## src/rtl/mem_arbiter.sv

```systemverilog
`timescale 1ns/1ps
`default_nettype none
// ============================================================================
//  Module   : mem_arbiter
//  Purpose  : Shares the byte-wide external RAM port between the IF and MEM
//             pipeline stages. Multi-byte accesses run as byte-serial bursts.
//             Read bytes are assembled little-endian into a 32-bit word.
//             stall_ram holds the pipeline while a MEM access is outstanding.
//  Revision : 1.0 - initial release
// ----------------------------------------------------------------------------
//  Ports
//    clk        in   1   system clock, rising edge
//    rst        in   1   asynchronous reset, active low
//    rdy        in   1   global ready; low freezes all state (ram_wr forced 0)
//    if_req     in   1   IF fetch request, held until if_done
//    if_addr    in  32   IF fetch address (always a 4-byte read)
//    if_data    out 32   fetched word, valid with if_done
//    if_done    out  1   one-cycle IF completion pulse
//    mem_req    in   1   MEM request, held until mem_done
//    mem_we     in   1   1 = write, 0 = read
//    mem_addr   in  32   MEM byte address
//    mem_wdata  in  32   MEM write data, low byte first
//    mem_len    in   3   byte count 1, 2 or 4 (other values mean 4)
//    mem_rdata  out 32   MEM read data, zero-filled, valid with mem_done
//    mem_done   out  1   one-cycle MEM completion pulse
//    stall_ram  out  1   mem_req & ~mem_done
//    ram_din    in   8   RAM read data (byte addressed in previous active cycle)
//    ram_dout   out  8   RAM write data
//    ram_a      out 32   RAM address
//    ram_wr     out  1   RAM write strobe
//  Build option
//    MEM_ARB_FAIR_EN : when defined, simultaneous requests alternate between
//                      MEM and IF; otherwise MEM always wins.
// ============================================================================
module mem_arbiter (
  input  logic        clk,
  input  logic        rst,
  input  logic        rdy,
  input  logic        if_req,
  input  logic [31:0] if_addr,
  output logic [31:0] if_data,
  output logic        if_done,
  input  logic        mem_req,
  input  logic        mem_we,
  input  logic [31:0] mem_addr,
  input  logic [31:0] mem_wdata,
  input  logic [2:0]  mem_len,
  output logic [31:0] mem_rdata,
  output logic        mem_done,
  output logic        stall_ram,
  input  logic [7:0]  ram_din,
  output logic [7:0]  ram_dout,
  output logic [31:0] ram_a,
  output logic        ram_wr
);

  typedef enum logic [2:0] {
    IDLE   = 3'd0,
    IF_RD  = 3'd1,
    MEM_RD = 3'd2,
    MEM_WR = 3'd3,
    RESP   = 3'd4
  } state_t;

  localparam logic [2:0] C_LEN_WORD = 3'd4;

  state_t      state_q, state_d;
  logic [2:0]  cnt_q,   cnt_d;
  logic [2:0]  len_q,   len_d;
  logic [31:0] addr_q,  addr_d;
  logic [31:0] wdata_q, wdata_d;
  logic [31:0] data_q,  data_d;
  logic        mem_id_q, mem_id_d;   // 1 = current grant belongs to MEM

  logic        grant_mem;
  logic        grant_if;
  logic [2:0]  mem_len_norm;
  logic [1:0]  cap_idx;

  // Byte count after folding illegal encodings onto a full word.
  assign mem_len_norm = (mem_len == 3'd1) ? 3'd1 :
                        (mem_len == 3'd2) ? 3'd2 : C_LEN_WORD;

  // The byte arriving on ram_din belongs to the address issued one step earlier.
  assign cap_idx = cnt_q[1:0] - 2'd1;

`ifdef MEM_ARB_FAIR_EN
  logic last_mem_q, last_mem_d;      // 1 = MEM received the most recent grant

  // On contention the requester that did not win last time goes first.
  assign grant_mem = mem_req & (~if_req | ~last_mem_q);
`else
  assign grant_mem = mem_req;
`endif
  assign grant_if  = if_req & ~grant_mem;

  // --------------------------------------------------------------------------
  // Next-state logic
  // --------------------------------------------------------------------------
  always_comb begin
    state_d  = state_q;
    cnt_d    = cnt_q;
    len_d    = len_q;
    addr_d   = addr_q;
    wdata_d  = wdata_q;
    data_d   = data_q;
    mem_id_d = mem_id_q;
`ifdef MEM_ARB_FAIR_EN
    last_mem_d = last_mem_q;
`endif
    if (rdy) begin
      case (state_q)
        IDLE: begin
          if (grant_mem) begin
            state_d  = mem_we ? MEM_WR : MEM_RD;
            addr_d   = mem_addr;
            wdata_d  = mem_wdata;
            len_d    = mem_len_norm;
            mem_id_d = 1'b1;
            cnt_d    = 3'd0;
            data_d   = 32'd0;
`ifdef MEM_ARB_FAIR_EN
            last_mem_d = 1'b1;
`endif
          end else if (grant_if) begin
            state_d  = IF_RD;
            addr_d   = if_addr;
            wdata_d  = 32'd0;
            len_d    = C_LEN_WORD;
            mem_id_d = 1'b0;
            cnt_d    = 3'd0;
            data_d   = 32'd0;
`ifdef MEM_ARB_FAIR_EN
            last_mem_d = 1'b0;
`endif
          end
        end
        IF_RD, MEM_RD: begin
          if (cnt_q != 3'd0) begin
            case (cap_idx)
              2'd0:    data_d[7:0]   = ram_din;
              2'd1:    data_d[15:8]  = ram_din;
              2'd2:    data_d[23:16] = ram_din;
              default: data_d[31:24] = ram_din;
            endcase
          end
          // cnt == len is the trailing capture-only step.
          if (cnt_q == len_q) begin
            state_d = RESP;
          end else begin
            cnt_d = cnt_q + 3'd1;
          end
        end
        MEM_WR: begin
          if (cnt_q + 3'd1 == len_q) begin
            state_d = RESP;
          end else begin
            cnt_d = cnt_q + 3'd1;
          end
        end
        RESP: begin
          state_d = IDLE;
          cnt_d   = 3'd0;
        end
        default: begin
          state_d = IDLE;
          cnt_d   = 3'd0;
        end
      endcase
    end
  end

  // --------------------------------------------------------------------------
  // State registers
  // --------------------------------------------------------------------------
  always_ff @(posedge clk or negedge rst) begin
    if (!rst) begin
      state_q  <= IDLE;
      cnt_q    <= 3'd0;
      len_q    <= 3'd0;
      addr_q   <= 32'd0;
      wdata_q  <= 32'd0;
      data_q   <= 32'd0;
      mem_id_q <= 1'b0;
    end else begin
      state_q  <= state_d;
      cnt_q    <= cnt_d;
      len_q    <= len_d;
      addr_q   <= addr_d;
      wdata_q  <= wdata_d;
      data_q   <= data_d;
      mem_id_q <= mem_id_d;
    end
  end

`ifdef MEM_ARB_FAIR_EN
  always_ff @(posedge clk or negedge rst) begin
    if (!rst) begin
      last_mem_q <= 1'b1;
    end else begin
      last_mem_q <= last_mem_d;
    end
  end
`endif

  // --------------------------------------------------------------------------
  // Outputs (decoded from registered state so reset clears them at once)
  // --------------------------------------------------------------------------
  always_comb begin
    ram_a    = 32'd0;
    ram_dout = 8'd0;
    ram_wr   = 1'b0;
    case (state_q)
      IF_RD, MEM_RD: begin
        if (cnt_q != len_q) begin
          ram_a = addr_q + {29'd0, cnt_q};
        end
      end
      MEM_WR: begin
        ram_a  = addr_q + {29'd0, cnt_q};
        ram_wr = rdy;
        case (cnt_q[1:0])
          2'd0:    ram_dout = wdata_q[7:0];
          2'd1:    ram_dout = wdata_q[15:8];
          2'd2:    ram_dout = wdata_q[23:16];
          default: ram_dout = wdata_q[31:24];
        endcase
      end
      default: begin
        ram_a = 32'd0;
      end
    endcase
  end

  assign if_done   = (state_q == RESP) & ~mem_id_q;
  assign mem_done  = (state_q == RESP) &  mem_id_q;
  assign if_data   = ((state_q == RESP) & ~mem_id_q) ? data_q : 32'd0;
  assign mem_rdata = ((state_q == RESP) &  mem_id_q) ? data_q : 32'd0;
  assign stall_ram = mem_req & ~mem_done;

endmodule
`default_nettype wire

```

## config.mk

```make
export PLATFORM = ihp-sg13g2
export DESIGN_NAME = mem_arbiter
export DESIGN_NICKNAME = d
export VERILOG_FILES = /design/src/rtl/mem_arbiter.sv
export SDC_FILE = /design/constraint.sdc
export NUM_CORES = 1
export LEC_CHECK = 0
export BUFFER_PORTS_ARGS = -buffer_cell sg13g2_buf_4
export CAP_MARGIN = 20
export CORE_MARGIN = 25
export CORE_UTILIZATION = 28
export CTS_BUF_LIST = sg13g2_buf_4 sg13g2_buf_8 sg13g2_buf_16
export CTS_CLUSTER_SIZE = 4
export DETAILED_ROUTE_END_ITERATION = 8
export PLACE_DENSITY = 0.57
export SYNTH_ARGS = -nofsm -noshare
export SYNTH_HDL_FRONTEND = slang
export SYNTH_SLANG_ARGS = --single-unit
export TNS_END_PERCENT = 10
```

## constraint.sdc

```tcl
create_clock -name clk -period 1.55 [get_ports clk]
set_input_delay 0.465 -clock clk [delete_from_list [all_inputs] [get_ports clk]]
set_output_delay 0.465 -clock clk [all_outputs]
set_load 0.1 [all_outputs]
```

## ihp-sg13g2_excerpts/config.mk

```make
# Excerpt of ihp-sg13g2/config.mk
# The design's config.mk overrides what is set with ?=.
export DONT_USE_CELLS += \
sg13g2_lgcp_1 \
sg13g2_sighold \
sg13g2_slgcp_1 \
sg13g2_dfrbp_2
export IO_PLACER_V ?= Metal2
export IO_PLACER_H ?= Metal3
export MIN_ROUTING_LAYER    ?= Metal2
export MAX_ROUTING_LAYER    ?= Metal5
```

## ihp-sg13g2_excerpts/tech.lef

```lef
# Excerpt of ihp-sg13g2/lef/sg13g2_tech.lef
LAYER Metal1
  TYPE ROUTING ;
  DIRECTION HORIZONTAL ;
  PITCH 0.42 ;
  WIDTH 0.16 ;
END Metal1
LAYER Metal2
  TYPE ROUTING ;
  DIRECTION VERTICAL ;
  PITCH 0.48 ;
  WIDTH 0.20 ;
END Metal2
LAYER Metal3
  TYPE ROUTING ;
  DIRECTION HORIZONTAL ;
  PITCH 0.42 ;
  WIDTH 0.20 ;
END Metal3
LAYER Metal4
  TYPE ROUTING ;
  DIRECTION VERTICAL ;
  PITCH 0.48 ;
  WIDTH 0.20 ;
END Metal4
LAYER Metal5
  TYPE ROUTING ;
  DIRECTION HORIZONTAL ;
  PITCH 0.42 ;
  WIDTH 0.20 ;
END Metal5
# Excerpt of ihp-sg13g2/lef/sg13g2_stdcell.lef
SITE CoreSite
  CLASS CORE ;
  SIZE 0.48 BY 3.78 ;
END CoreSite
```

## ihp-sg13g2_excerpts/setRC.tcl

```tcl
# Excerpt of ihp-sg13g2/setRC.tcl
# kohm/um and pF/um, for estimates until the routed wires are extracted.
set_layer_rc -layer Metal2 -resistance 2.53519E-03 -capacitance 1.69121E-04
set_layer_rc -layer Metal3 -resistance 1.54329E-03 -capacitance 1.82832E-04
set_layer_rc -layer Metal4 -resistance 6.31424E-04 -capacitance 1.66454E-04
set_layer_rc -layer Metal5 -resistance 6.84051E-04 -capacitance 8.57431E-05
set_wire_rc -signal -resistance 2.07259E-03 -capacitance 1.73072E-04
set_wire_rc -clock -resistance 2.48603E-03 -capacitance 1.44812E-04
```

## ihp-sg13g2_excerpts/cells.lib

```liberty
/* An excerpt, not the whole library; the values are those that the flow read. It holds, for a
   selection of cell families, the type with the most total area after synthesis of run 1. It also
   covers part of the worst setup path after layout of run 1. Some of that path's arcs have their
   delay table, in full. Everything else is left out. */
/* ihp-sg13g2/lib/sg13g2_stdcell_typ_1p20V_25C.lib */
library (sg13g2_stdcell_typ_1p20V_25C) {
  delay_model : table_lookup;
  capacitive_load_unit (1,pf);
  leakage_power_unit : "1pW";
  time_unit : "1ns";
  voltage_unit : "1V";
  nom_temperature : 25;
  nom_voltage : 1.2;
  operating_conditions (sg13g2_stdcell_typ_1p20V_25C) {
    process : 1;
    temperature : 25;
    voltage : 1.2;
  }
  lu_table_template (TIMING_DELAY_7x7ds1) {
    variable_1 : input_net_transition;
    variable_2 : total_output_net_capacitance;
  }
  cell (sg13g2_and2_1) {
    area : 9.072;
    cell_leakage_power : 137.61;
    pin (X) {
      direction : "output";
      function : "(A*B)";
    }
    pin (A) {
      direction : "input";
      capacitance : 0.00254256;
    }
    pin (B) {
      direction : "input";
      capacitance : 0.00253612;
    }
  }
  cell (sg13g2_and3_1) {
    area : 12.7008;
    pin (X) {
      direction : "output";
      function : "(A*B*C)";
      timing () {
        related_pin : "B";
        timing_sense : positive_unate;
        timing_type : combinational;
        cell_rise (TIMING_DELAY_7x7ds1) {
          index_1 ("0.0186, 0.0966, 0.174, 0.3294, 0.6408, 1.263, 2.5074");
          index_2 ("0.001, 0.0234, 0.039, 0.0648, 0.108, 0.18, 0.3");
          values ( \
            "0.0991048, 0.174572, 0.218677, 0.290269, 0.409874, 0.608918, 0.940411", \
            "0.129781, 0.205969, 0.250111, 0.321909, 0.441341, 0.640349, 0.971786", \
            "0.152556, 0.230409, 0.27465, 0.346648, 0.466386, 0.665333, 0.997062", \
            "0.186527, 0.267492, 0.311633, 0.383739, 0.503387, 0.701837, 1.03332", \
            "0.234867, 0.322889, 0.367178, 0.438386, 0.558913, 0.758174, 1.09012", \
            "0.300565, 0.402416, 0.448567, 0.520572, 0.640538, 0.838875, 1.17102", \
            "0.391261, 0.51569, 0.567002, 0.641074, 0.761564, 0.960369, 1.2917" \
          );
        }
      }
    }
    pin (A) {
      direction : "input";
      capacitance : 0.00253572;
    }
    pin (B) {
      direction : "input";
      capacitance : 0.00251441;
    }
    pin (C) {
      direction : "input";
      capacitance : 0.00252248;
    }
  }
  cell (sg13g2_buf_8) {
    area : 23.5872;
    pin (X) {
      direction : "output";
      function : "A";
      timing () {
        related_pin : "A";
        timing_sense : positive_unate;
        timing_type : combinational;
        cell_rise (TIMING_DELAY_7x7ds1) {
          index_1 ("0.0186, 0.0966, 0.174, 0.3294, 0.6408, 1.263, 2.5074");
          index_2 ("0.001, 0.1872, 0.312, 0.5184, 0.864, 1.44, 2.4");
          values ( \
            "0.0558704, 0.128711, 0.172578, 0.244419, 0.365035, 0.565099, 0.898737", \
            "0.0936785, 0.167695, 0.211413, 0.283443, 0.403843, 0.604508, 0.938082", \
            "0.118276, 0.194256, 0.23788, 0.309986, 0.430223, 0.630608, 0.964049", \
            "0.153844, 0.234287, 0.277558, 0.348997, 0.468887, 0.668695, 1.00243", \
            "0.202884, 0.292883, 0.335451, 0.406911, 0.526009, 0.725633, 1.05896", \
            "0.269509, 0.377137, 0.419155, 0.489546, 0.608051, 0.806617, 1.13888", \
            "0.359444, 0.487487, 0.536873, 0.606497, 0.725066, 0.923544, 1.25452" \
          );
        }
      }
    }
    pin (A) {
      direction : "input";
      capacitance : 0.00856578;
    }
  }
  cell (sg13g2_dfrbpq_1) {
    area : 48.9888;
    cell_leakage_power : 510.516;
    pin (Q) {
      direction : "output";
      function : "IQ";
    }
    pin (CLK) {
      direction : "input";
      capacitance : 0.00276968;
    }
    pin (D) {
      direction : "input";
      capacitance : 0.00141962;
    }
    pin (RESET_B) {
      direction : "input";
      capacitance : 0.00508666;
    }
    ff (IQ,IQN) {
      clear : "RESET_B'";
      clocked_on : "CLK";
      next_state : "D";
    }
  }
  cell (sg13g2_mux2_1) {
    area : 18.144;
    cell_leakage_power : 246.339;
    pin (X) {
      direction : "output";
      function : "(!S*A0)+(S*A1)";
    }
    pin (A0) {
      direction : "input";
      capacitance : 0.00278055;
    }
    pin (A1) {
      direction : "input";
      capacitance : 0.00288461;
    }
    pin (S) {
      direction : "input";
      capacitance : 0.00505031;
    }
  }
}
```

* Yosys cells after proc, flatten, opt, wreduce, memory -nomap -nowiden *
Index checks and enable logic that the tools add are counted.

cells by class
  mux-type cells = 35
  bitwise logic cells = 7
  add/sub/neg operators = 3
  equal/unequal tests = 23
  reductions and logical operators = 15

operator list
  kind                                                                   count
  32-bit two-way mux                                                     9
  32-bit case mux with 2 select lines                                    2
  8-bit two-way mux                                                      5
  3-bit two-way mux                                                      12
  32-bit by 3-bit adder with 32-bit output                               1
  8-bit case mux with 3 select lines                                     1
  5-bit AND reduction                                                    4
  3-bit case mux with 3 select lines                                     2
  2-bit != test, second input constant                                   6
  3-bit by 2-bit equality test with 1-bit output, second input constant  3
  4-bit AND reduction                                                    2
  3-bit by 1-bit equality test with 1-bit output, second input constant  2
  3-bit equality test                                                    2
  2-bit by 1-bit != test with 1-bit output, second input constant        3
  1-bit bitwise AND                                                      4
  2-bit by 1-bit equality test with 1-bit output, second input constant  2
  2-bit equality test, second input constant                             2
  2-bit logical NOT                                                      2
  1-bit two-way mux                                                      4
  2-bit nonzero test                                                     2
  3-bit by 1-bit adder with 3-bit output, second input constant          1
  3-bit equality test, second input constant                             1
  3-bit logical NOT                                                      1
  3-bit != test                                                          1
  other kinds (7)                                                        9

word-level totals
  output and inout port bits = 108
  register bits = 106
  bits of input ports = 113
  logic and storage cells = 93

* Logic depth before layout (Yosys ltp) *
Gate-level depths: netlist of run 1.

  depth in word-level cells = 6
  depth in mapped cells = 8
  mapped depth without buffers = 6

* Worst setup path after synthesis of run 1 *
OpenSTA, ideal clock, no wires.

  path type = register to output
  start = register cnt_q[0]
  end = output ram_a[29]
  buffers on the path = 2
  arrival time = 1.743 ns
  path slack = -0.658 ns
  required time = 1.085 ns
  cell stages (with the launch flop) = 9
  cells stage by stage = dfrbpq_1 -> buf_16 -> and2_1 -> a221oi_1 -> nor4_2 -> buf_8 -> nand4_1 -> xor2_1 -> nor2_1

between the ends
  word-level cells in the longest chain between the ends = 3
  elaborated cells on any way between the ends = 4
  classes of those cells = 1 x add/sub; 1 x eq/ne; 2 x mux

ends and longest elaborated chain
  item                                                                       line           source
  start, declared                                                            68             logic [2:0] cnt_q, cnt_d;
  start signal, assigned                                                     187            cnt_q <= cnt_d;
  32-bit by 3-bit adder with 32-bit output or 3-bit != test (tied branches)  216, 220, 215
  32-bit two-way mux                                                         215            if (cnt_q != len_q) begin
  32-bit case mux with 2 select lines (*)                                    213            case (state_q)
  end, declared                                                              53             output logic [31:0] ram_a,

Every way passes the cells marked *; elsewhere a longest branch is shown, timed or not.

* Final worst setup path of run 1 *
  start = register addr_q[3]
  end = output ram_a[17]

between the ends
  word-level cells in the longest chain between the ends = 3

ends and longest elaborated chain
  item                                          line      source
  start, declared                               70        logic [31:0] addr_q, addr_d;
  start signal, assigned                        189       addr_q <= addr_d;
  32-bit by 3-bit adder with 32-bit output (*)  216, 220
  32-bit two-way mux                            215
  32-bit case mux with 2 select lines (*)       213

Marks and branches as above.

* The excerpt's cells in the synthesized netlist of run 1 *
instances and area
  cell              count  area (um^2)
  dfrbpq_1          106    5192.8
  and2_1            82     743.9
  mux2_1            37     671.3
  and3_1            8      101.6
  buf_8             1      23.6
  other types (25)  475    4452.5
  total             709    11185.7

* Cell delays on the worst setup path of the routed design of run 1 *
With extracted wires. A load is pins plus wire; the timer also models wire resistance, so a delay can differ from the table's value at that load.

launch
  path type = register to output
  launch clock arrival = 0.2970 ns

arc by arc
  cell      timing arc  transitions  input wire delay (ns)  slew at the input (ns)  output load (pF)  arc delay (ns)
  dfrbpq_2  CLK->Q      rise->rise   0.0000                 0.0300                  0.0070            0.1823
  and3_1    B->X        rise->rise   0.0000                 0.0295                  0.0108            0.1366
  nand3_1   A->Y        rise->fall   0.0002                 0.0602                  0.0101            0.1155
  nor4_2    B->Y        fall->rise   0.0001                 0.1079                  0.0114            0.1969
  buf_8     A->X        rise->rise   0.0002                 0.1601                  0.0473            0.1322
  buf_16    A->X        rise->rise   0.0012                 0.0412                  0.0332            0.0732
  nand4_1   B->Y        rise->fall   0.0003                 0.0230                  0.0084            0.1318
  xor2_1    B->X        fall->fall   0.0001                 0.1316                  0.0067            0.1377
  nor2_2    A->Y        fall->rise   0.0001                 0.0748                  0.0101            0.0855
  buf_8     A->X        rise->rise   0.0001                 0.0616                  0.1071            0.1174

at the end point
  arrival time = 1.6103 ns
  required time = 1.0850 ns
  path slack = -0.5253 ns

==> metrics.log, run 1 <==
[metrics] status: complete, but fails checks
[metrics] failing checks: max-fanout violations, negative setup slack
[metrics] power per cell area: 953 nW/µm²
[metrics] number of buffers inserted by hold repair at cts: 0
[metrics] Sink Count: 106
[metrics] total detailed-routing wirelength: 31600 µm
[metrics] number of rows created at floorplan: 52
[metrics] Root Buffer: sg13g2_buf_8
[metrics] Final Max Slew Viols: 0
[metrics] type of element launching the critical path: flip-flop
[metrics] synthesized instance count: 709
[metrics] max frequency: 0.482 GHz
[metrics] biggest area consumer among synthesized cells: sg13g2_dfrbpq_1
[metrics] Die Y: 250 µm
[metrics] worst path arrival time: 1610 ps
[metrics] Post-DP HPWL: 26200 µm
[metrics] number of buffers inserted during clock tree synthesis: 17
[metrics] well-tap cell count: 0
[metrics] vias per cell: 5.29
[metrics] sequential fraction of the synthesis area: 0.464
[metrics] CP Data Required Time: 1080 ps
[metrics] clock-pin slew on the worst setup and hold paths: 30 ps
[metrics] R2R Setup Slk: 140 ps
[metrics] Clock Latency Late Sink: 300 ps
[metrics] synth cell count leaders: sg13g2_dfrbpq_1 (106), sg13g2_nor2_1 (84), sg13g2_and2_1 (82)
[metrics] worst r2r src: state_q[2]$_DFFE_PN0P_
[metrics] width of the chip: 250 µm
[metrics] count of state elements after synthesis: 106
[metrics] number of antenna violations at the first check in global routing: 0
[metrics] transition time at the pin with the least slew margin: 254 ps
[metrics] portion of the clock cycle consumed by the worst path in the final layout: 1.34
[metrics] initial core utilization: 0.286
[metrics] Boundary Pins: 221
[metrics] worst slack at placement: -262 ps
[metrics] placeable core region: 39200 µm²
[metrics] distinct cell type count of the synthesized netlist: 30
[metrics] setup-violating endpoint count in the final report: 104
[metrics] routed wl Metal3: 15600 µm
[metrics] sum of overflow across all layers after global routing: 0
[metrics] Pre-Repair DR Iteration Count: 4
[metrics] nature of the critical path endpoint: output port
[metrics] tightest slew margin relative to the limit: 0.899
[metrics] Leakage Power: 1500 nW
[metrics] level count of the clock H-tree: 4
[metrics] worst setup skew after layout: 3.55 ps
[metrics] fraction of synthesized cell area taken by the top area cell type: 0.464
[metrics] pin count of the biggest net entering global routing: 17
[metrics] number of violations reported at the end of detailed-routing iteration 0: 170
[metrics] final worst-path setup slack: -525 ps
[metrics] max-capacitance violation count: 0
[metrics] final-stage net count: 1196
[metrics] leading cell types by total area after synthesis: sg13g2_dfrbpq_1 (46%), sg13g2_and2_1 (6.7%), sg13g2_mux2_1 (6.0%), sg13g2_a21oi_1 (5.5%), sg13g2_nor2_1 (5.5%)
[metrics] Metal4 layer wire length in the routed design: 145 µm
[metrics] floorplan die area: 62400 µm²
[metrics] synthesized area: 11200 µm²
[metrics] most instantiated library cell after synthesis: sg13g2_dfrbpq_1
[metrics] max-fanout violation count: 1
[metrics] class of the tightest hold or removal check: reg2reg
[metrics] unrepaired setup endpoints after global routing: true
[metrics] via total after detailed routing: 5799
[metrics] post-route minimum period: 2080 ps
[metrics] signed area change from the synthesized netlist to the final layout: 62.1%
[metrics] port buffer count: 220
[metrics] Fill cells: 2317
[metrics] Metal2 layer wirelength in the final routing: 15900 µm
[metrics] total track usage: 0.0659
[metrics] largest driver fanout on the critical path: 8
[metrics] count of final hold-check violations: 0
[metrics] maximum clock insertion buffer count: 2
[metrics] Worst Setup EP: ram_a[17]
[metrics] TritonCTS clock tree: built
[metrics] post-place instance area: 16000 µm²
[metrics] critical setup path kind: reg2out
[metrics] number of antenna-violating nets in the routed design: 0
[metrics] gp weighted congestion: 0.600
[metrics] final non-filler cell area: 18100 µm²
[metrics] Placed Instances: 1056
[metrics] Ys Warns: 1
[metrics] average wire per cell in the routed design: 28.8 µm
[metrics] proportion of layout cells with a drive suffix above 1: 0.364
[metrics] average cell area after synthesis: 15.8 µm²
[metrics] vias in the first global route: 6340
[metrics] Worst R2R End: wdata_q[8]$_DFFE_PN0P_
[metrics] maximum VDD drop: 0.0182 V
[metrics] DRC viols: 0
[metrics] critical path launch point: addr_q[3]$_DFFE_PN0P_
[metrics] antenna diode instance count: 0
[metrics] ys flop type: sg13g2_dfrbpq_1
[metrics] Synth Net Count: 822
[metrics] post-route insts no fill: 1096
[metrics] global-route wire length before repair: 46000 µm
[metrics] depth of the most critical reg-to-reg path: 9
==> critical path, stage by stage, from the launching register on <==
cell and delay, ps:
sg13g2_dfrbpq_2 180, sg13g2_and3_1 140, sg13g2_nand3_1 120, sg13g2_nor4_2 200
sg13g2_buf_8 130, sg13g2_buf_16 70, sg13g2_nand4_1 130, sg13g2_xor2_1 140
sg13g2_nor2_2 90, sg13g2_buf_8 120
==> logic make-up after synthesis <==
group                     count (synthesis)  share of synthesized area
and+or+nand+nor                         307                      0.240
AOI/OAI and AO/OA                       118                     0.0978
DFF                                     106                      0.464
buffers and inverters                    96                     0.0624
muxes                                    45                     0.0873
xor gates and xnor gates                 37                     0.0480
==> final cells by class <==
| cell class | count | area [µm²] | share of cell area |
|---|---|---|---|
| inverters | 43 | 238 | 0.0131 |
| multi-input cells | 507 | 5540 | 0.306 |
| clock buffers | 17 | 749 | 0.0413 |
| repair buffers | 408 | 6320 | 0.349 |
| clock inverters | 15 | 81.6 | 0.00450 |
| flip-flops and latches | 106 | 5200 | 0.287 |
==> power by group <==
group	internal, mW	switching (mW)
logic	3.98	5.12
clock network	1.57	0.829
registers	5.37	0.420
==> placed cells by master, fill, tap and decap left out, types with 32 or more instances in the layout <==
master and count:
sg13g2_buf_4 123, sg13g2_o21ai_1 44, sg13g2_dfrbpq_1 100, sg13g2_nor2_2 43
sg13g2_inv_1 56, sg13g2_buf_8 144, sg13g2_nand3_1 45, sg13g2_buf_2 32
sg13g2_a21oi_1 66, sg13g2_mux2_1 37, sg13g2_nor2b_1 32, sg13g2_buf_1 108
sg13g2_nor2_1 42, sg13g2_and2_1 64
==> sequential cells by signal, summed over array words and instances (netlist names) <==
register  count
wdata_q      32
addr_q       32
mem_id_q      1
cnt_q         3
len_q         3
data_q       32
state_q       3
==> per-stage QoR <==
stage	setup TNS, ps	hold slack (ps)	utilization	power, mW
5_1_grt	-30450	293	0.463	18.1
3_3_place_gp	-5660	292	0.409	13.9
4_1_cts	-32240	295	0.440	17.0
2_1_floorplan	-15050	279	-	11.1
6_report	-20800	299	0.463	17.3
3_5_place_dp	-6710	295	0.410	14.0
==> layer usage <==
layer,share of wire,track usage,up-vias
Metal5,0,0,-
Metal4,0.0046,0,0
Metal2,0.50,0.147,2553
Metal3,0.49,0.119,33
Metal1,-,-,3213
==> worst min-delay path by stage <==
| stage | to | slack (ps) | cells past startpoint | startpoint |
|---|---|---|---|---|
| finish | wdata_q[12]$_DFFE_PN0P_ | 300 | 2 | wdata_q[12]$_DFFE_PN0P_ |
| global route | wdata_q[31]$_DFFE_PN0P_ | 290 | 3 | mem_wdata[31] |
| CTS | wdata_q[14]$_DFFE_PN0P_ | 290 | 3 | mem_wdata[14] |
| detailed placement | wdata_q[0]$_DFFE_PN0P_ | 290 | 2 | wdata_q[0]$_DFFE_PN0P_ |
| global placement | wdata_q[7]$_DFFE_PN0P_ | 290 | 2 | wdata_q[7]$_DFFE_PN0P_ |
| floorplan | wdata_q[14]$_DFFE_PN0P_ | 280 | 2 | wdata_q[14]$_DFFE_PN0P_ |
==> repair_timing <==
item / in CTS / in global routing
setup endpoints to repair: 108 / 114
pin swaps: 23 / 22
resized for setup: 42 / 113
setup buffers: 3 / 8
No activity file was read; power rests on OpenSTA's default activity.
==> inputs of run 2 (changes only) <==
Settings changed: CORE_MARGIN 25 to 17, PLACE_DENSITY 0.57 to 0.46.
==> metrics.log, run 2 (same netlist as run 1, synthesis figures left out) <==
[metrics] max frequency: 0.497 GHz
[metrics] critical setup path kind: reg2out
[metrics] nature of the critical path endpoint: output port
[metrics] Final Max Slew Viols: 0
[metrics] internal power contribution: 10.9 mW
[metrics] gp weighted congestion: 0.566
[metrics] transition time at the pin with the least slew margin: 230 ps
[metrics] status: complete, but fails checks
[metrics] number of violations reported at the end of detailed-routing iteration 0: 152
[metrics] Pre-Repair DR Iteration Count: 4
[metrics] final worst-path setup slack: -462 ps
[metrics] sequential share of power: 0.336
[metrics] max-capacitance violation count: 0
[metrics] Largest regs: addr_q x32, data_q x32, wdata_q x32
[metrics] final-stage net count: 1183
[metrics] portion of the clock cycle consumed by the worst path in the final layout: 1.30
[metrics] Root Buffer: sg13g2_buf_8
[metrics] floorplan die area: 54700 µm²
[metrics] combinational group share of total power: 0.524
[metrics] Net Switching: 6.33 mW
[metrics] Placed Instances: 1042
[metrics] post-route insts no fill: 1083
[metrics] sum of overflow across all layers after global routing: 0
[metrics] critical path's most frequent cell: sg13g2_buf_8
[metrics] maximum clock insertion buffer count: 2
[metrics] number of rows created at floorplan: 52
[metrics] failing checks: max-fanout violations, negative setup slack
[metrics] maximum VDD drop: 0.0202 V
[metrics] CP Data Required Time: 1080 ps
[metrics] clock-pin slew on the worst setup and hold paths: 30 ps
[metrics] Design Power: 17.2 mW
[metrics] number of antenna violations at the first check in global routing: 0
[metrics] antenna diode instance count: 0
[metrics] commonest cells after routing, fill and taps aside: sg13g2_buf_8 (127), sg13g2_buf_4 (125), sg13g2_buf_1 (115)
[metrics] via total after detailed routing: 5673
[metrics] setup-violating endpoint count in the final report: 104
[metrics] worst setup skew after layout: 6.87 ps
[metrics] critical-path cell list: and3_1, nand3_1, nor4_2, buf_8, buf_16, nand4_1, xor2_1, nor2_2, buf_8
[metrics] post-route minimum period: 2010 ps
[metrics] unrepaired setup endpoints after global routing: true
[metrics] Clock Latency Late Sink: 300 ps
[metrics] type of element launching the critical path: flip-flop
[metrics] DRC viols: 0
[metrics] vias per cell: 5.24
[metrics] Clock Power Share: 0.140
[metrics] global-route wire length before repair: 45700 µm
[metrics] pin count of the biggest net entering global routing: 17
[metrics] initial core utilization: 0.286
[metrics] TritonCTS clock tree: built
[metrics] largest driver fanout on the critical path: 7
[metrics] tightest slew margin relative to the limit: 0.908
[metrics] number of antenna-violating nets in the routed design: 0
[metrics] width of the chip: 234 µm
[metrics] Fill cells: 2348
[metrics] most common library cell in the layout ignoring fill and taps: sg13g2_buf_8
[metrics] proportion of layout cells with a drive suffix above 1: 0.349
[metrics] Post-DP HPWL: 24700 µm
[metrics] well-tap cell count: 0
[metrics] count of final hold-check violations: 0
[metrics] number of buffers inserted by hold repair at cts: 0
[metrics] Leakage Power: 1510 nW
[metrics] total track usage: 0.0737
[metrics] signed area change from the synthesized netlist to the final layout: 60.0%
[metrics] Net Sw Frac: 0.368
[metrics] Sink Count: 106
[metrics] worst slack at placement: -216 ps
[metrics] Boundary Pins: 221
[metrics] max-fanout violation count: 1
[metrics] worst path arrival time: 1550 ps
[metrics] vias in the first global route: 6357
[metrics] total detailed-routing wirelength: 30200 µm
[metrics] port buffer count: 220
[metrics] average wire per cell in the routed design: 27.9 µm
[metrics] power per cell area: 962 nW/µm²
[metrics] placeable core region: 39200 µm²
[metrics] Max stage delay cell, worst path: sg13g2_nor4_2
[metrics] level count of the clock H-tree: 4
[metrics] number of buffers inserted during clock tree synthesis: 17
[metrics] Die Y: 234 µm
[metrics] max incr delay on CP: 190 ps
[metrics] class of the tightest hold or removal check: reg2reg
[run 2: power groups by stage]
| stage | clock, mW | sequential [mW] | combinational (mW) |
|---|---|---|---|
| after floorplan | 0 | 5.75 | 5.30 |
| after global placement | 0 | 5.81 | 8.07 |
| after detailed placement | 0 | 5.83 | 8.04 |
| after CTS | 2.48 | 5.81 | 9.05 |
| after global routing | 2.59 | 5.90 | 9.62 |
| final | 2.41 | 5.79 | 9.02 |
[run 2: critical path: cells and delay by family, from the launching register on]
family	cells	cell delay, ps
XOR/XNOR	1	130
flip-flops	1	180
AND/OR/NAND/NOR	5	620
buffers and inverters	3	320
[run 2: layout make-up]
class,count,area [µm²],share of cell area
Clock buffer,17,749,0.0419
Clock inverter,15,81.6,0.00456
Inverter,43,252,0.0141
Timing Repair Buffer,395,6100,0.341
Multi-Input combinational cell,507,5510,0.308
Sequential cell,106,5210,0.291
[run 2: what timing repair did]
item                                   in CTS  in global routing
setup endpoints to repair                 108                108
setup buffers                               9                  0
pin swaps                                  27                  7
endpoints found under the hold margin       0                  0
resized for setup                         143                 12
[run 2: per-stage QoR]
stage | setup TNS [ps] | utilization | instance area, µm² | hold WS (ps)
5_1_grt | -26860 | 0.457 | 17900 | 294
6_report | -16440 | 0.457 | 17900 | 300
2_1_floorplan | -15050 | - | 11400 | 279
3_3_place_gp | -4790 | 0.403 | 15800 | 293
4_1_cts | -19860 | 0.454 | 17800 | 276
3_5_place_dp | -4770 | 0.403 | 15800 | 293
[run 2: worst paths after layout]
| kind | from | to | slack, ps | depth (start not counted) |
|---|---|---|---|---|
| setup reg to reg | state_q[2]$_DFFE_PN0P_ | wdata_q[19]$_DFFE_PN0P_ | 260 | 8 |
| min in group asynchronous | rst | addr_q[3]$_DFFE_PN0P_ | 400 | 1 |
| setup / recovery | addr_q[5]$_DFFE_PN0P_ | ram_a[17] | -460 | 9 |
| hold reg to reg | wdata_q[1]$_DFFE_PN0P_ | wdata_q[1]$_DFFE_PN0P_ | 300 | 2 |
| max in group asynchronous | rst | data_q[8]$_DFFE_PN0P_ | 750 | 3 |
| hold / removal | wdata_q[1]$_DFFE_PN0P_ | wdata_q[1]$_DFFE_PN0P_ | 300 | 2 |
[run 2: routing by layer]
layer,share of wire,vias up,wire [µm],global-route usage
Metal2,0.53,2460,15900,0.173
Metal5,0,-,0,0
Metal4,0.0074,0,225,0
Metal1,-,3190,-,-
Metal3,0.47,23,14100,0.126
==> inputs of run 3 (changes only) <==
Settings changed: CELL_PAD_IN_SITES_DETAIL_PLACEMENT from default to 2, CELL_PAD_IN_SITES_GLOBAL_PLACEMENT from default to 2, PLACE_DENSITY 0.46 to 0.7.
==> metrics.log, run 3 (same netlist as run 1, synthesis figures left out) <==
[metrics] signed area change from the synthesized netlist to the final layout: 62.0%
[metrics] sum of overflow across all layers after global routing: 0
[metrics] Post-DP HPWL: 27400 µm
[metrics] antenna diode instance count: 0
[metrics] max frequency: 0.481 GHz
[metrics] number of antenna-violating nets in the routed design: 0
[metrics] max incr delay on CP: 190 ps
[metrics] level count of the clock H-tree: 4
[metrics] CP Data Required Time: 1080 ps
[metrics] Boundary Pins: 221
[metrics] critical setup path kind: reg2out
[metrics] DRC viols: 0
[metrics] portion of the clock cycle consumed by the worst path in the final layout: 1.34
[metrics] commonest cells after routing, fill and taps aside: sg13g2_buf_8 (129), sg13g2_buf_1 (122), sg13g2_buf_4 (122)
[metrics] setup-violating endpoint count in the final report: 107
[metrics] total detailed-routing wirelength: 33500 µm
[metrics] routed wl Metal3: 14800 µm
[metrics] Largest regs: addr_q x32, data_q x32, wdata_q x32
[metrics] TritonCTS clock tree: built
[metrics] total track usage: 0.0811
[metrics] initial core utilization: 0.286
[metrics] failing checks: max-fanout violations, negative setup slack
[metrics] floorplan die area: 54700 µm²
[metrics] Buf/Inv on CP: 3
[metrics] Max stage delay cell, worst path: sg13g2_nor4_2
[metrics] port buffer count: 220
[metrics] Crit path max-delay family: simple AND/OR/NAND/NOR gates
[metrics] power per cell area: 969 nW/µm²
[metrics] Sink Count: 106
[metrics] class of the tightest hold or removal check: reg2reg
[metrics] clock-pin slew on the worst setup and hold paths: 30 ps
[metrics] placeable core region: 39200 µm²
[metrics] pin count of the biggest net entering global routing: 17
[metrics] unrepaired setup endpoints after global routing: true
[metrics] via total after detailed routing: 5919
[metrics] proportion of layout cells with a drive suffix above 1: 0.355
[metrics] Leakage Power: 1490 nW
[metrics] post-place instance area: 15900 µm²
[metrics] Pre-Repair DR Iteration Count: 4
[metrics] number of buffers inserted during clock tree synthesis: 17
[metrics] Clock Latency Late Sink: 300 ps
[metrics] worst path arrival time: 1610 ps
[metrics] final worst-path setup slack: -529 ps
[metrics] status: complete, but fails checks
[metrics] largest driver fanout on the critical path: 6
[metrics] final non-filler cell area: 18100 µm²
[metrics] post-route minimum period: 2080 ps
[metrics] final-stage net count: 1196
[metrics] transition time at the pin with the least slew margin: 250 ps
[metrics] global-route wire length before repair: 50200 µm
[metrics] count of final hold-check violations: 0
[metrics] R2R Setup Slk: 150 ps
[metrics] critical path's most frequent cell: sg13g2_buf_8
[metrics] average wire per cell in the routed design: 30.6 µm
[metrics] Metal2 layer wirelength in the final routing: 18300 µm
[metrics] number of violations reported at the end of detailed-routing iteration 0: 200
[metrics] width of the chip: 234 µm
[metrics] Placed Instances: 1053
[metrics] Root Buffer: sg13g2_buf_8
[metrics] Die Y: 234 µm
[metrics] maximum VDD drop: 0.0216 V
[metrics] max-fanout violation count: 1
[metrics] vias in the first global route: 6760
[metrics] nature of the critical path endpoint: output port
[metrics] vias per cell: 5.40
[metrics] worst setup skew after layout: 5.75 ps
[metrics] post-route insts no fill: 1096
[metrics] Final Max Slew Viols: 0
[metrics] number of antenna violations at the first check in global routing: 0
[metrics] number of rows created at floorplan: 52
[metrics] well-tap cell count: 0
[metrics] Metal4 layer wire length in the routed design: 317 µm
[metrics] max-capacitance violation count: 0
[metrics] type of element launching the critical path: flip-flop
[metrics] most common library cell in the layout ignoring fill and taps: sg13g2_buf_8
[metrics] gp weighted congestion: 0.558
[metrics] Top Layer Used: Metal5
[metrics] critical-path cell list: and3_1, nand3_1, nor4_2, buf_8, buf_8, nand4_1, xor2_1, nor2_2, buf_8
[metrics] maximum clock insertion buffer count: 2
[metrics] tightest slew margin relative to the limit: 0.900
## run 3: changes by cell type in the layout (fill, tap and decap cells not counted), sizes merged
cell / change
buf: +13
## run 3: what timing repair did
action                                  in CTS  in global routing
endpoints found under the hold margin        0                  0
setup buffers                                5                  8
endpoints found under the setup margin     108                111
pin swaps                                   34                 23
resized for setup                          142                 26
hold buffers                                 0                  0
## run 3: layer usage
layer   vias up  GRT usage
Metal1     3219          -
Metal5        -          0
Metal3       37      0.131
Metal2     2656      0.200
Metal4        7          0
## run 3: power by group
group / switching [mW] / internal, mW
combinational: 5.21 / 4.11
sequential: 0.449 / 5.37
clock: 0.845 / 1.58
total: 6.51 / 11.1
## run 3: worst paths after layout
check                                         from                 endpoint  cells after the start
setup reg to reg            state_q[1]$_DFFE_PN0P_    addr_q[9]$_DFFE_PN0P_                      9
max in group asynchronous                      rst   wdata_q[3]$_DFFE_PN0P_                      3
hold reg to reg            wdata_q[16]$_DFFE_PN0P_  wdata_q[16]$_DFFE_PN0P_                      2
setup / recovery             addr_q[4]$_DFFE_PN0P_                ram_a[23]                      9
hold / removal             wdata_q[16]$_DFFE_PN0P_  wdata_q[16]$_DFFE_PN0P_                      2
min in group asynchronous                      rst    addr_q[3]$_DFFE_PN0P_                      1
## run 3: per-stage QoR
step           worst slack, ps  hold slack (ps)   util  total power, mW  setup TNS [ps]
3_3_place_gp              -240              294  0.406             14.0           -4590
2_1_floorplan             -320              279      -             11.1          -15050
6_report                  -529              304  0.463             17.6          -23210
3_5_place_dp              -285              297  0.406             14.2           -6360
4_1_cts                   -580              295  0.457             17.6          -26490
5_1_grt                   -665              296  0.463             18.4          -33270
## run 3: worst min-delay path, cell delays in order (launching register included)
cell             delay, ps
sg13g2_dfrbpq_1        170
sg13g2_inv_1            40
sg13g2_o21ai_1          60
## run 3: area by class of cell
cell class | instances | area (µm²)
fillers | 2474 | 21000
repair buffers | 408 | 6330
clock buffers | 17 | 749
multi-input cells | 507 | 5520
flip-flops and latches | 106 | 5210
inverters | 43 | 241
clock inverters | 15 | 81.6
